==> src/rtl/pc_fetch_sequencer.sv <==
// PC/fetch control sequencer for the single-issue MIPS core.
// It steps through fetch, execute and PC update, and holds a sticky halt on timeout or a decoded halt.
module pc_fetch_sequencer #(
    parameter int unsigned TIMEOUT = 16,
    parameter int unsigned CNT_W   = 32
) (
    input  logic             Clk,
    input  logic             ReSetN,
    input  logic             IAck,
    input  logic             ExecDone,
    input  logic             IsBeq,
    input  logic             IsBne,
    input  logic             IsJ,
    input  logic             IsJr,
    input  logic             IsHalt,
    input  logic             Zero,
    input  logic             Stall,
    output logic             IReq,
    output logic             IrWrite,
    output logic             PcWrite,
    output logic [2:0]       Branch,
    output logic             PcSel,
    output logic             Halted,
    output logic [CNT_W-1:0] RetireCnt,
    output logic [CNT_W-1:0] RedirCnt
);

    localparam int unsigned TO_W = 8;

    localparam logic [2:0] BR_JR  = 3'b111;
    localparam logic [2:0] BR_J   = 3'b011;
    localparam logic [2:0] BR_BEQ = 3'b010;
    localparam logic [2:0] BR_BNE = 3'b001;
    localparam logic [2:0] BR_SEQ = 3'b000;

    typedef enum logic [2:0] {
        IDLE   = 3'd0,
        FETCH  = 3'd1,
        EXEC   = 3'd2,
        UPDATE = 3'd3,
        HALT   = 3'd4
    } state_t;

    state_t            state_q, state_d;
    logic              beq_q, bne_q, j_q, jr_q, zero_q;
    logic              beq_d, bne_d, j_d, jr_d, zero_d;
    logic [TO_W-1:0]   tcnt_q, tcnt_d;
    logic              ireq_d, pcwrite_d, pcsel_d, halted_d;
    logic [2:0]        branch_d;
    logic [CNT_W-1:0]  retire_d, redir_d;

    // State, latched decode and registered outputs
    always_ff @(posedge Clk or negedge ReSetN) begin
        if (!ReSetN) begin
            state_q   <= IDLE;
            beq_q     <= 1'b0;
            bne_q     <= 1'b0;
            j_q       <= 1'b0;
            jr_q      <= 1'b0;
            zero_q    <= 1'b0;
            tcnt_q    <= '0;
            IReq      <= 1'b0;
            PcWrite   <= 1'b0;
            Branch    <= BR_SEQ;
            PcSel     <= 1'b0;
            Halted    <= 1'b0;
            RetireCnt <= '0;
            RedirCnt  <= '0;
        end else begin
            state_q   <= state_d;
            beq_q     <= beq_d;
            bne_q     <= bne_d;
            j_q       <= j_d;
            jr_q      <= jr_d;
            zero_q    <= zero_d;
            tcnt_q    <= tcnt_d;
            IReq      <= ireq_d;
            PcWrite   <= pcwrite_d;
            Branch    <= branch_d;
            PcSel     <= pcsel_d;
            Halted    <= halted_d;
            RetireCnt <= retire_d;
            RedirCnt  <= redir_d;
        end
    end

    // Next state, plus output values for the cycle the next state occupies
    always_comb begin
        state_d  = state_q;
        beq_d    = beq_q;
        bne_d    = bne_q;
        j_d      = j_q;
        jr_d     = jr_q;
        zero_d   = zero_q;
        tcnt_d   = tcnt_q;
        retire_d = RetireCnt;
        redir_d  = RedirCnt;
        branch_d = BR_SEQ;
        pcsel_d  = 1'b0;

        case (state_q)
            IDLE: state_d = FETCH;
            FETCH: begin
                if (IAck) begin
                    state_d = EXEC;
                    tcnt_d  = '0;
                end else begin
                    tcnt_d = TO_W'(tcnt_q + TO_W'(1));
                    if (tcnt_d == TO_W'(TIMEOUT)) state_d = HALT;
                end
            end
            EXEC: begin
                if (ExecDone) begin
                    beq_d   = IsBeq;
                    bne_d   = IsBne;
                    j_d     = IsJ;
                    jr_d    = IsJr;
                    zero_d  = Zero;
                    state_d = IsHalt ? HALT : UPDATE;
                end
            end
            UPDATE: begin
                // PcWrite was decided from Stall on the edge entering this cycle
                if (PcWrite) begin
                    state_d  = FETCH;
                    retire_d = CNT_W'(RetireCnt + CNT_W'(1));
                    if (Branch == BR_JR || Branch == BR_J || PcSel)
                        redir_d = CNT_W'(RedirCnt + CNT_W'(1));
                end
            end
            HALT: state_d = HALT;
            default: state_d = IDLE;
        endcase

        ireq_d    = (state_d == FETCH);
        halted_d  = (state_d == HALT);
        pcwrite_d = (state_d == UPDATE) && !PcWrite && !Stall;

        if (state_d == UPDATE) begin
            if (jr_d) begin
                branch_d = BR_JR;
            end else if (j_d) begin
                branch_d = BR_J;
            end else if (beq_d) begin
                branch_d = BR_BEQ;
                pcsel_d  = zero_d;
            end else if (bne_d) begin
                branch_d = BR_BNE;
                pcsel_d  = !zero_d;
            end
        end
    end

    assign IrWrite = (state_q == FETCH) && IAck;

endmodule

==> config.mk <==
export PLATFORM = ihp-sg13g2
export DESIGN_NAME = pc_fetch_sequencer
export DESIGN_NICKNAME = d
export VERILOG_FILES = /design/src/rtl/pc_fetch_sequencer.sv
export SDC_FILE = /design/constraint.sdc
export NUM_CORES = 1
export LEC_CHECK = 0
export ABC_AREA = 1
export BUFFER_PORTS_ARGS = -buffer_cell sg13g2_buf_2
export CAP_MARGIN = 10
export CORE_ASPECT_RATIO = 0.5
export CORE_MARGIN = 25
export CORE_UTILIZATION = 55
export CTS_BUF_LIST = sg13g2_buf_8
export CTS_CLUSTER_DIAMETER = 120
export CTS_CLUSTER_SIZE = 4
export DETAILED_ROUTE_END_ITERATION = 6
export PLACE_DENSITY = 0.83
export SLEW_MARGIN = 10
export SYNTH_ARGS = -nofsm -noshare
export SYNTH_HDL_FRONTEND = slang
export SYNTH_SLANG_ARGS = --single-unit
==> constraint.sdc <==
create_clock -name Clk -period 2.22 [get_ports Clk]
set_input_delay 0.111 -clock Clk [delete_from_list [all_inputs] [get_ports Clk]]
set_output_delay 0.111 -clock Clk [all_outputs]
set_load 0.02 [all_outputs]
==> results of run 1 <==
[state kept, by name, summed over array words and instances, names as in the netlist]
register and flops:
IReq 1, Branch 3, RetireCnt 32, Halted 1
zero_q 1, jr_q 1, state_q 2, tcnt_q 8
bne_q 1, PcSel 1, RedirCnt 32, beq_q 1
j_q 1, PcWrite 1
[metrics by stage]
stage	hold slack [ps]	setup WS [ps]	total power, uW
6_report	99.31	168.0	3789
4_1_cts	84.86	59.32	3802
3_5_place_dp	233.3	-6.191	2846
3_3_place_gp	233.2	129.5	2830
5_1_grt	83.07	0.7732	3931
2_1_floorplan	169.1	276.7	2677
[per-layer routing]
metal / wire length, um / track usage [%] / vias to the layer above
Metal4: 140 / 0 / 0
Metal1: - / - / 1608
Metal2: 6999 / 15.68 / 1332
Metal3: 5397 / 9.669 / 26
Metal5: 0 / 0 / -
[worst register-to-register path: stages (launching register included)]
cell and delay [ps]:
dfrbpq_1 240, inv_4 40, nand3_1 140, nor2b_2 130, nand3_1 170, nor3_2 120
nand4_1 160, nor3_2 130, nand4_1 180, nor3_2 140, nand3_1 110, buf_4 110
nor3_2 120, nand3_1 90, nand2_1 50
[timing repair]
item	in CTS	in global routing
hold buffers	1	0
setup buffers	1	7
endpoints found under the setup margin	1	4
endpoints found under the hold margin	1	0
pin swaps	1	3
[cell type report]
cell class | count | area, um2
Clock inverter | 10 | 54.43
Multi-Input combinational cell | 241 | 2439
Sequential cell | 86 | 4213
Clock buffer | 17 | 401.0
Inverter | 65 | 364.7
Fill cell | 530 | 3573
Timing Repair Buffer | 110 | 967.1
[logic make-up (layout without fill, tap and decap cells)]
kind of cell              after synthesis  in the layout  share of synthesized area [%]
AOI/OAI and AO/OA                      38             38                          4.989
xor gates and xnor gates               42             42                          8.689
buffers and inverters                  65            202                          5.198
DFF                                    86             86                          60.05
muxes                                   1              1                         0.2586
and+or+nand+nor                       160            160                          20.82
[worst max-delay path by stage]
stage                      start             to  slack, ps  depth (start not counted)
finish                    Halted   RedirCnt[30]        170                         14
global route          state_q[0]   RedirCnt[29]        0.8                         12
CTS                       Halted   RedirCnt[30]         60                         14
detailed placement        Halted   RedirCnt[30]         -6                         14
global placement          Halted   RedirCnt[30]        130                         13
floorplan           RetireCnt[0]  RetireCnt[30]        280                         16
[placed cells by master, fill, tap and decap left out]
| master | netlist | layout |
|---|---|---|
| inv_4 | 1 | 1 |
| nor2b_2 | 6 | 6 |
| dlygate4sd3_1 | 0 | 1 |
| xnor2_1 | 30 | 30 |
| xor2_1 | 12 | 12 |
| nand3_1 | 21 | 21 |
| inv_1 | 61 | 71 |
| buf_4 | 0 | 1 |
| o21ai_1 | 14 | 14 |
| inv_2 | 3 | 3 |
| a22oi_1 | 3 | 3 |
| and2_1 | 1 | 1 |
| nor4_1 | 2 | 2 |
| nand2_1 | 34 | 34 |
| nand4_1 | 16 | 16 |
| and4_1 | 1 | 1 |
| mux2_1 | 1 | 1 |
| nor2_1 | 35 | 35 |
| nor4_2 | 1 | 1 |
| buf_8 | 0 | 17 |
| dfrbpq_1 | 86 | 86 |
| nor3_2 | 7 | 7 |
| nor3_1 | 16 | 16 |
| nand2b_1 | 5 | 5 |
| nor2_2 | 2 | 2 |
| buf_1 | 0 | 24 |
| nor2b_1 | 9 | 9 |
| a21oi_1 | 21 | 21 |
| nand2_2 | 4 | 4 |
| buf_2 | 0 | 84 |
[power breakdown]
group          internal, uW  switching [uW]  total [uW]
Combinational           160             284         444
Clock                   570             386         956
Sequential             2330            58.1        2390
Total                  3060             728        3790
==> impl_results.md, run 1 <==
* Die W at 209.7 um
* Most common cell in the synthesized netlist: dfrbpq_1
* Worst vdd ir at 5457 uV
* Worst skew pair latency at 230 ps
* Initial antenna violation count at 0
* Number of global-route vias before repair at 3047
* Vias per cell at around 5.6
* CP required at approximately 2300 ps
* Most frequent cells after synthesis: dfrbpq_1 (86), inv_1 (61), nor2_1 (35)
* Critical path type: register to register
* Max-fanout violation count at 1
* Worst Path Arrival at 2160 ps
* Flop-to-flop setup slack at ~170 ps
* DRC at 0
* Min Tclk post-route at 2052 ps
* Final Non-Filler Cells at around 530
* Setup crit start kind: register
* Placer Congestion at 0.5087
* Worst Setup End Kind: register
* Top cells by area, synth: dfrbpq_1 (60%), xnor2_1 (6.2%), inv_1 (4.7%), nor2_1 (3.6%), nand2_1 (3.5%)
* Net count after synthesis at 403
* Vias at 2966
* Tcrit/Tclk final at 92.43%
* Crit path max-delay cell type: dfrbpq_1
* Yosys reg bits at 86
* Static leakage at 0.2787 uW
* Placed cells at 493
* Detail Route Antenna Nets at 0
* Share of layout cells above drive strength 1 at about a quarter
* # diodes at 0
* Family with the most delay on the worst path: simple AND/OR/NAND/NOR gates
* Cell Chain, Critical Path: inv_4 > nand3_1 > nor2b_2 > nand3_1 > nor3_2 > nand4_1 > nor3_2 > nand4_1 > nor3_2 > nand3_1 > buf_4 > nor3_2 > nand3_1 > nand2_1
* Initial core utilization at 58.41%
* Largest net degree at the start of global routing at 17
* Area delta synth->final at 20.27%
* Max-Cap Viols at 0
* Crit-path max FO at 5
* Max clock buf depth at 2
* Grt total ovfl at 0
* Post-synth top area share at 60.05%
* Clk slew on worst S/H paths at approximately 30 ps
* Reg2reg start: Halted
* Post-detail-place hpwl at 9873 um
* Core area at 12010 um2
* Tapcell count at 0
* Final setup violating endpoints at 0
* Hold Path Class: input port to asynchronous set/reset pin
* YS warnings at 1
* FP Rows at 20
* Fin Clk Skew at 3.005 ps
* Top FF cell, synth: dfrbpq_1
* Die area at 27240 um2
* Die H at 129.9 um
* Post-CTS resize count at 0
* R2R depth at 14
* Num ports at 83
* Area leader, netlist: dfrbpq_1
* Initial detailed-routing violation count at 149
* Placed cell area at 7900 um2
* Crit path buffers/inverters at 2
* TritonCTS clock tree: done
* Status: finished with violations
* PD cells at 449.0 nW/um2
* PortBufs at 82
* F_max at 487.3 MHz
* Worst Tran Pin Value at 267.7 ps
* Fin util at between 70% and 80%
* Fin. Hold Viols at 0
* Clk sink count at 86
* Failing checks: fanout limit
* Average size of a mapped cell at 17.90 um2
* Synthesized area at 7016 um2
* Synth unique cells at 25
* Post-route cell area at 8439 um2
* GRT Util Overall at 6.177%
* Max H-tree Level at 4
* CP max stage delay at ~240 ps
* Reg-to-Reg End: RedirCnt[30]
* Layout Nets at 532
* WL per Instance at 23.70 um
* First-pass GRT wire length at around 20000 um
* Inserted Clock Buffers at 17
* Sequential fraction of the synthesis area at 60.05%
* Max-slew violations at 0
* Drt total wl at 12540 um
* Final setup TNS at 0 ps
* Mapped Cells at 392
* RSZ-0062 raised after global routing: false
* Slew headroom at 89.32%
* Root Buffer: buf_8
* Drt first pass iters at 4
Note: power is estimated with default switching activity, not from simulation.
==> run 2: changes to the inputs <==
- BUFFER_PORTS_ARGS: -buffer_cell sg13g2_buf_2 -> not set
- DONT_BUFFER_PORTS: not set -> 1
- PLACE_DENSITY: 0.83 -> 0.75
==> run 2 against run 1 <==
  * The run ends with hold timing, fanout limit unresolved
  * Cell area shrank 8.8%
  * Worst hold slack lost 110 ps
  * Utilization shrank 6.1 points
  * Non-clock buffer count shrank 83
  * Clock skew grew 2.4 ps
  * Power shrank 1.2%
  * Worst setup slack lost 57 ps
  * Global-route usage is essentially flat
  * Sequential power grew 2%
  * Largest cell class unchanged
  * Largest power group unchanged
==> impl_results.md, run 2 (synthesis gave the netlist of run 1 again) <==
* Max H-tree Level at 4
* TritonCTS clock tree: done
* Worst Tran Pin Value at 324.1 ps
* Initial core utilization at 58.41%
* Critical path type: register to register
* Worst hold margin at -9.816 ps
* Vias per cell at 6.294
* Final setup violating endpoints at 0
* Drt first pass iters at 5
* Die area at ~27000 um2
* Max-fanout violation count at 1
* Static leakage at 0.3108 uW
* Most used routing layer: Metal2
* Initial antenna violation count at 0
* DRC at 0
* Largest net degree at the start of global routing at a little under 90
* Clk slew on worst S/H paths at 30 ps
* Share of layout cells above drive strength 1 at 10.31%
* Grt total ovfl at 0
* Die H at 129.9 um
* Root Buffer: buf_8
* Drt total wl at 12800 um
* Commonest cells after routing, fill and taps aside: dfrbpq_1 (82), inv_1 (71), nor2_1 (35)
* Fin Clk Skew at 5.361 ps
* Metal4 WL post-DR at 148 um
* GR Layer Usage Metal2 at 16.14%
* Metal2 wire length at between 7000 and 8000 um
* Status: finished with violations
* Number of global-route vias before repair at roughly 2700
* Slew headroom at 87.08%
* Core area at 12010 um2
* Hold Path Class: input port to asynchronous set/reset pin
* First-pass GRT wire length at 19070 um
* Tcrit/Tclk final at 94.98%
* Worst Path Arrival at 2210 ps
* FP Rows at 20
* Layout Nets at 449
* Crit-path max FO at 3
* Worst skew pair latency at 230 ps
* F_max at 474.3 MHz
* Worst vdd ir at about 5300 uV
* Max-Cap Viols at 0
* Setup crit start kind: register
* WL per Instance at around 29 um
* Die W at 209.7 um
* Tapcell count at 0
* Area delta synth->final at 9.749%
* PortBufs at 0
* Max-slew violations at 0
* Fin. Hold Viols at 4
* Routed wl Metal3 at about 5200 um
* Worst Setup End Kind: register
* Initial detailed-routing violation count at between 100 and 150
* Num ports at between 80 and 90
* Clk sink count at between 80 and 90
* Min Tclk post-route at 2109 ps
* Final setup TNS at 0 ps
* Commonest non-fill, non-tap cell in the layout: dfrbpq_1
* Failing checks: hold timing, fanout limit
* Inserted Clock Buffers at 17
* Placer Congestion at 0.5098
* Post-detail-place hpwl at 9571 um
* Detail Route Antenna Nets at 0
* GRT Util Overall at around 6%
* GR Util Metal3 at between 9 and 10%
* Max clock buf depth at 2
* Vias at 2807
* PD cells at 485.9 nW/um2
* # diodes at 0
* Routing usage on Metal4 at 0%
* Largest registers: RedirCnt (32), RetireCnt (32), tcnt_q (8)
* CP required at 2320 ps
[run 2: cell count changes in the layout (fill, tap and decap cells not counted), sizes merged]
| cell | previous run | this run |
|---|---|---|
| buf | 126 | 42 |
| dlygate4sd3 | 1 | 2 |
[run 2: area by class of cell]
class / count / area (um2)
clock buffers: 17 / 401.0
clock inverters: 10 / 54.43
fillers: 576 / 4311
inverters: 65 / 364.7
multi-input cells: 241 / 2446
flip-flops and latches: 86 / 4220
repair buffers: 27 / 214.1
[run 2: timing repair]
item,CTS,global route
gates resized for setup,0,5
setup endpoints to repair,0,5
setup buffers,0,14
hold buffers,1,1
hold endpoints to repair,1,3
[run 2: layer usage]
layer / vias up / part of all wire, %
Metal5: - / 0
Metal4: 0 / 1.2
Metal3: 48 / 41
Metal2: 1310 / 58
Metal1: 1449 / -
[run 2: where the power goes]
group          internal, uW  switching (uW)
Clock                   571             401
Combinational           121             218
Sequential             2340            93.8
[run 2: path summary, 6_finish.rpt]
path                               from       endpoint  slack, ps  cells past startpoint
hold / removal                   ReSetN            j_q        -10                      0
max in group asynchronous        ReSetN      tcnt_q[7]       1790                      1
setup reg to reg           RetireCnt[2]  RetireCnt[20]        110                     20
min in group Clk                    IsJ            j_q         40                      2
hold reg to reg               tcnt_q[0]      tcnt_q[0]        320                      2
setup / recovery           RetireCnt[2]  RetireCnt[20]        110                     20
[run 2: critical path, stage by stage, from the launching register on]
cell	delay (ps)
dfrbpq_1	240
inv_1	90
nor3_2	110
nand2_1	100
nor2_2	80
nand2_2	80
nor2b_2	100
nand2_2	90
nor2b_2	70
nand3_1	120
buf_1	110
buf_1	70
buf_1	80
buf_1	80
buf_1	70
buf_1	70
buf_1	70
buf_1	60
buf_1	90
nor2_1	100
xnor2_1	110
[run 2: per-stage QoR]
step / power [uW] / instances / setup WS, ps / cell area (um2) / utilization, %
2_1_floorplan: 2677 / 392 / 276.7 / 7016 / -
3_3_place_gp: 2754 / 403 / 197.0 / 7096 / 59.08
3_5_place_dp: 2781 / 403 / 65.84 / 7096 / 59.08
4_1_cts: 3752 / 431 / 61.02 / 7568 / 63.01
5_1_grt: 3867 / 446 / -106.9 / 7700 / 64.11
6_report: 3742 / 446 / 111.5 / 7700 / 64.11
==> run 3: changes to the inputs <==
--- a/config.mk
+++ b/config.mk
@@ -8,7 +8,8 @@
 export ABC_AREA = 1
 export CAP_MARGIN = 10
+export CELL_PAD_IN_SITES_DETAIL_PLACEMENT = 1
+export CELL_PAD_IN_SITES_GLOBAL_PLACEMENT = 2
 export CORE_ASPECT_RATIO = 0.5
-export CORE_MARGIN = 25
-export CORE_UTILIZATION = 55
+export CORE_UTILIZATION = 42
 export CTS_BUF_LIST = sg13g2_buf_8
 export CTS_CLUSTER_DIAMETER = 120
@@ -16,5 +17,5 @@
 export DETAILED_ROUTE_END_ITERATION = 6
 export DONT_BUFFER_PORTS = 1
-export PLACE_DENSITY = 0.75
+export PLACE_DENSITY = 0.84
 export SLEW_MARGIN = 10
 export SYNTH_ARGS = -nofsm -noshare
==> constraint.sdc (replaced) <==
create_clock -name Clk -period 2.22 [get_ports Clk]
set_input_delay 0.111 -clock Clk [delete_from_list [all_inputs] [get_ports Clk]]
set_output_delay 0.111 -clock Clk [all_outputs]
set_load 0.05 [all_outputs]
==> run 3 against run 2 <==
  * The run still ends with hold timing, fanout limit unresolved
  * Non-clock buffer count up 31
  * Largest cell class unchanged
  * Utilization down 14 points
  * Worst hold slack better by 0.69 ps
  * Sequential cell count unchanged
  * Count of clock-buffer cells in the layout unchanged
  * Final cell count up 7.0%
  * Global-route usage up 0.79 points
  * Sequential power about the same
  * Routed wire length up 9.4%
==> impl_results.md, run 3 (synthesis gave the netlist of run 1 again) <==
* Status: finished with violations
* Failing checks: hold timing, fanout limit
* Number of global-route vias before repair at 3083
* Setup crit start kind: register
* Post-CTS resize count at 0
* Max clock buf depth at 2
* Die area at 27530 um2
* Reg2reg start: state_q[0]
* Flop-to-flop setup slack at 130 ps
* Reg area at between 4000 and 5000 um2
* Static leakage at just under 0.5 uW
* Detail Route Antenna Nets at 0
* Clk sink count at 86
* Fin. Hold Viols at 2
* Max-slew violations at 0
* P_int at 3041 uW
* Commonest cells after routing, fill and taps aside: dfrbpq_1 (86), inv_1 (71), buf_1 (53)
* Worst Tran Pin Value at 331.5 ps
* Core area at 15860 um2
* Max-fanout violation count at 1
* Clk slew on worst S/H paths at 30 ps
* Sw Share at 21.19%
* Placed cells at 432
* Fin util at 49.99%
* Comb pwr share at 12.4%
* CP required at 2320 ps
* Hold Path Class: input port to asynchronous set/reset pin
* Multi-input logic area at ~2400 um2
* Max H-tree Level at 4
* PD cells at 486.9 nW/um2
* Grt total ovfl at 0
* WP depth at 14
* Drt total wl at between 10000 and 15000 um
* Crit path buffers/inverters at 3
* R2R depth at 14
* Reg power frac at 62.2%
* Vias per cell at 6.151
* Fin Clk Skew at 4.417 ps
* Area delta synth->final at 12.98%
* Worst Path Arrival at between 2000 and 2500 ps
* Sw Pwr at 818.0 uW
* Worst Setup End Kind: register
* Min Tclk post-route at 2089 ps
* Crit-path max FO at 5
* # diodes at 0
* Vias at 2934
* Post-route cell area at 7927 um2
* Reg-to-Reg End: RedirCnt[29]
* Critical path type: register to register
* Die H at 126.4 um
* PortBufs at 0
* Inserted Clock Buffers at 17
* Placed cell area at around 7300 um2
* Post-detail-place hpwl at 10750 um
* Worst hold margin at -9.127 ps
* Most used cell, CP: nand4_1
* F_max at 478.7 MHz
* First-pass GRT wire length at 21620 um
* Worst vdd ir at 8126 uV
* Die W at 217.8 um
* TritonCTS clock tree: done
* Commonest non-fill, non-tap cell in the layout: dfrbpq_1
* Clk pwr share at 25.3%
* Drt first pass iters at 4
* Crit path max-delay cell type: dfrbpq_1
* Share of layout cells above drive strength 1 at 9.224%
* GRT Util Overall at roughly 6.9%
* Family with the most delay on the worst path: simple AND/OR/NAND/NOR gates
* Initial detailed-routing violation count at 156
* Final Non-Filler Cells at 477
* Max-Cap Viols at 0
* Filler Cells Inserted at 1029
* Root Buffer: buf_8
* Cell Chain, Critical Path: inv_2 > nor2_2 > nand3_1 > buf_4 > nor2b_2 > nand4_1 > nor3_1 > nand4_1 > nor3_2 > nand4_1 > buf_2 > nor3_1 > nand4_1 > a21oi_1
* Initial core utilization at 44.24%
* Initial antenna violation count at 0
* Layout Nets at 480
* Final setup violating endpoints at 0
* WL per Instance at ~29 um
* RSZ-0062 raised after global routing: true
* Num ports at slightly above 80
* Tcrit/Tclk final at 94.11%
* FP Rows at 23
* Slew headroom at ~87%
* Worst skew pair latency at 230 ps
* DRC at 0
* Tapcell count at 0
* CP max stage delay at roughly 220 ps
* Largest net degree at the start of global routing at between 80 and 90
* Pwr Total at 3860 uW
* Largest registers: RedirCnt (32), RetireCnt (32), tcnt_q (8)
* Placer Congestion at slightly below 0.5
-- run 3: what timing repair did --
item / CTS / global route
endpoints found under the setup margin: 4 / 10
hold endpoints to repair: 4 / 0
setup buffers: 2 / 14
pin swaps: 2 / 6
hold buffers: 2 / 0
-- run 3: worst max path at each step --
stage	end	slack (ps)	from
after floorplan	RetireCnt[30]	140	RetireCnt[0]
after global placement	RedirCnt[30]	110	Halted
after detailed placement	RedirCnt[30]	-110	state_q[0]
after CTS	RedirCnt[30]	7	Halted
after global routing	RedirCnt[29]	-150	state_q[0]
final	RedirCnt[29]	130	state_q[0]
-- run 3: layout make-up --
| class | count | share of cell area [%] |
|---|---|---|
| multi-input combinational | 241 | 30.76 |
| clock inverter | 10 | 0.6867 |
| sequential | 86 | 53.15 |
| clock buffer | 17 | 5.058 |
| timing repair buffer | 58 | 5.745 |
| inverter | 65 | 4.601 |
-- run 3: power groups by stage --
stage	clock network [uW]	registers, uW	logic, uW
after global routing	1060	2410	535
after CTS	1000	2400	472
after global placement	0	2420	444
final	978	2400	479
after detailed placement	0	2420	467
after floorplan	0	2510	248
-- run 3: per-stage QoR --
step | worst slack, ps | setup TNS (ps)
floorplan | 143.4 | 0
global placement | 105.4 | 0
detailed placement | -111.3 | -222.9
CTS | 7.164 | 0
global route | -145.8 | -197.9
finish | 130.8 | 0
-- run 3: layer usage --
metal   track usage (%)  part of all wire [%]  wire, um  vias up
Metal1                -                     -         -     1501
Metal2            18.41                    57      7943     1380
Metal3            10.34                    42      5843       48
Metal4                0                   1.4       201        5
Metal5                0                  0.13        18        -
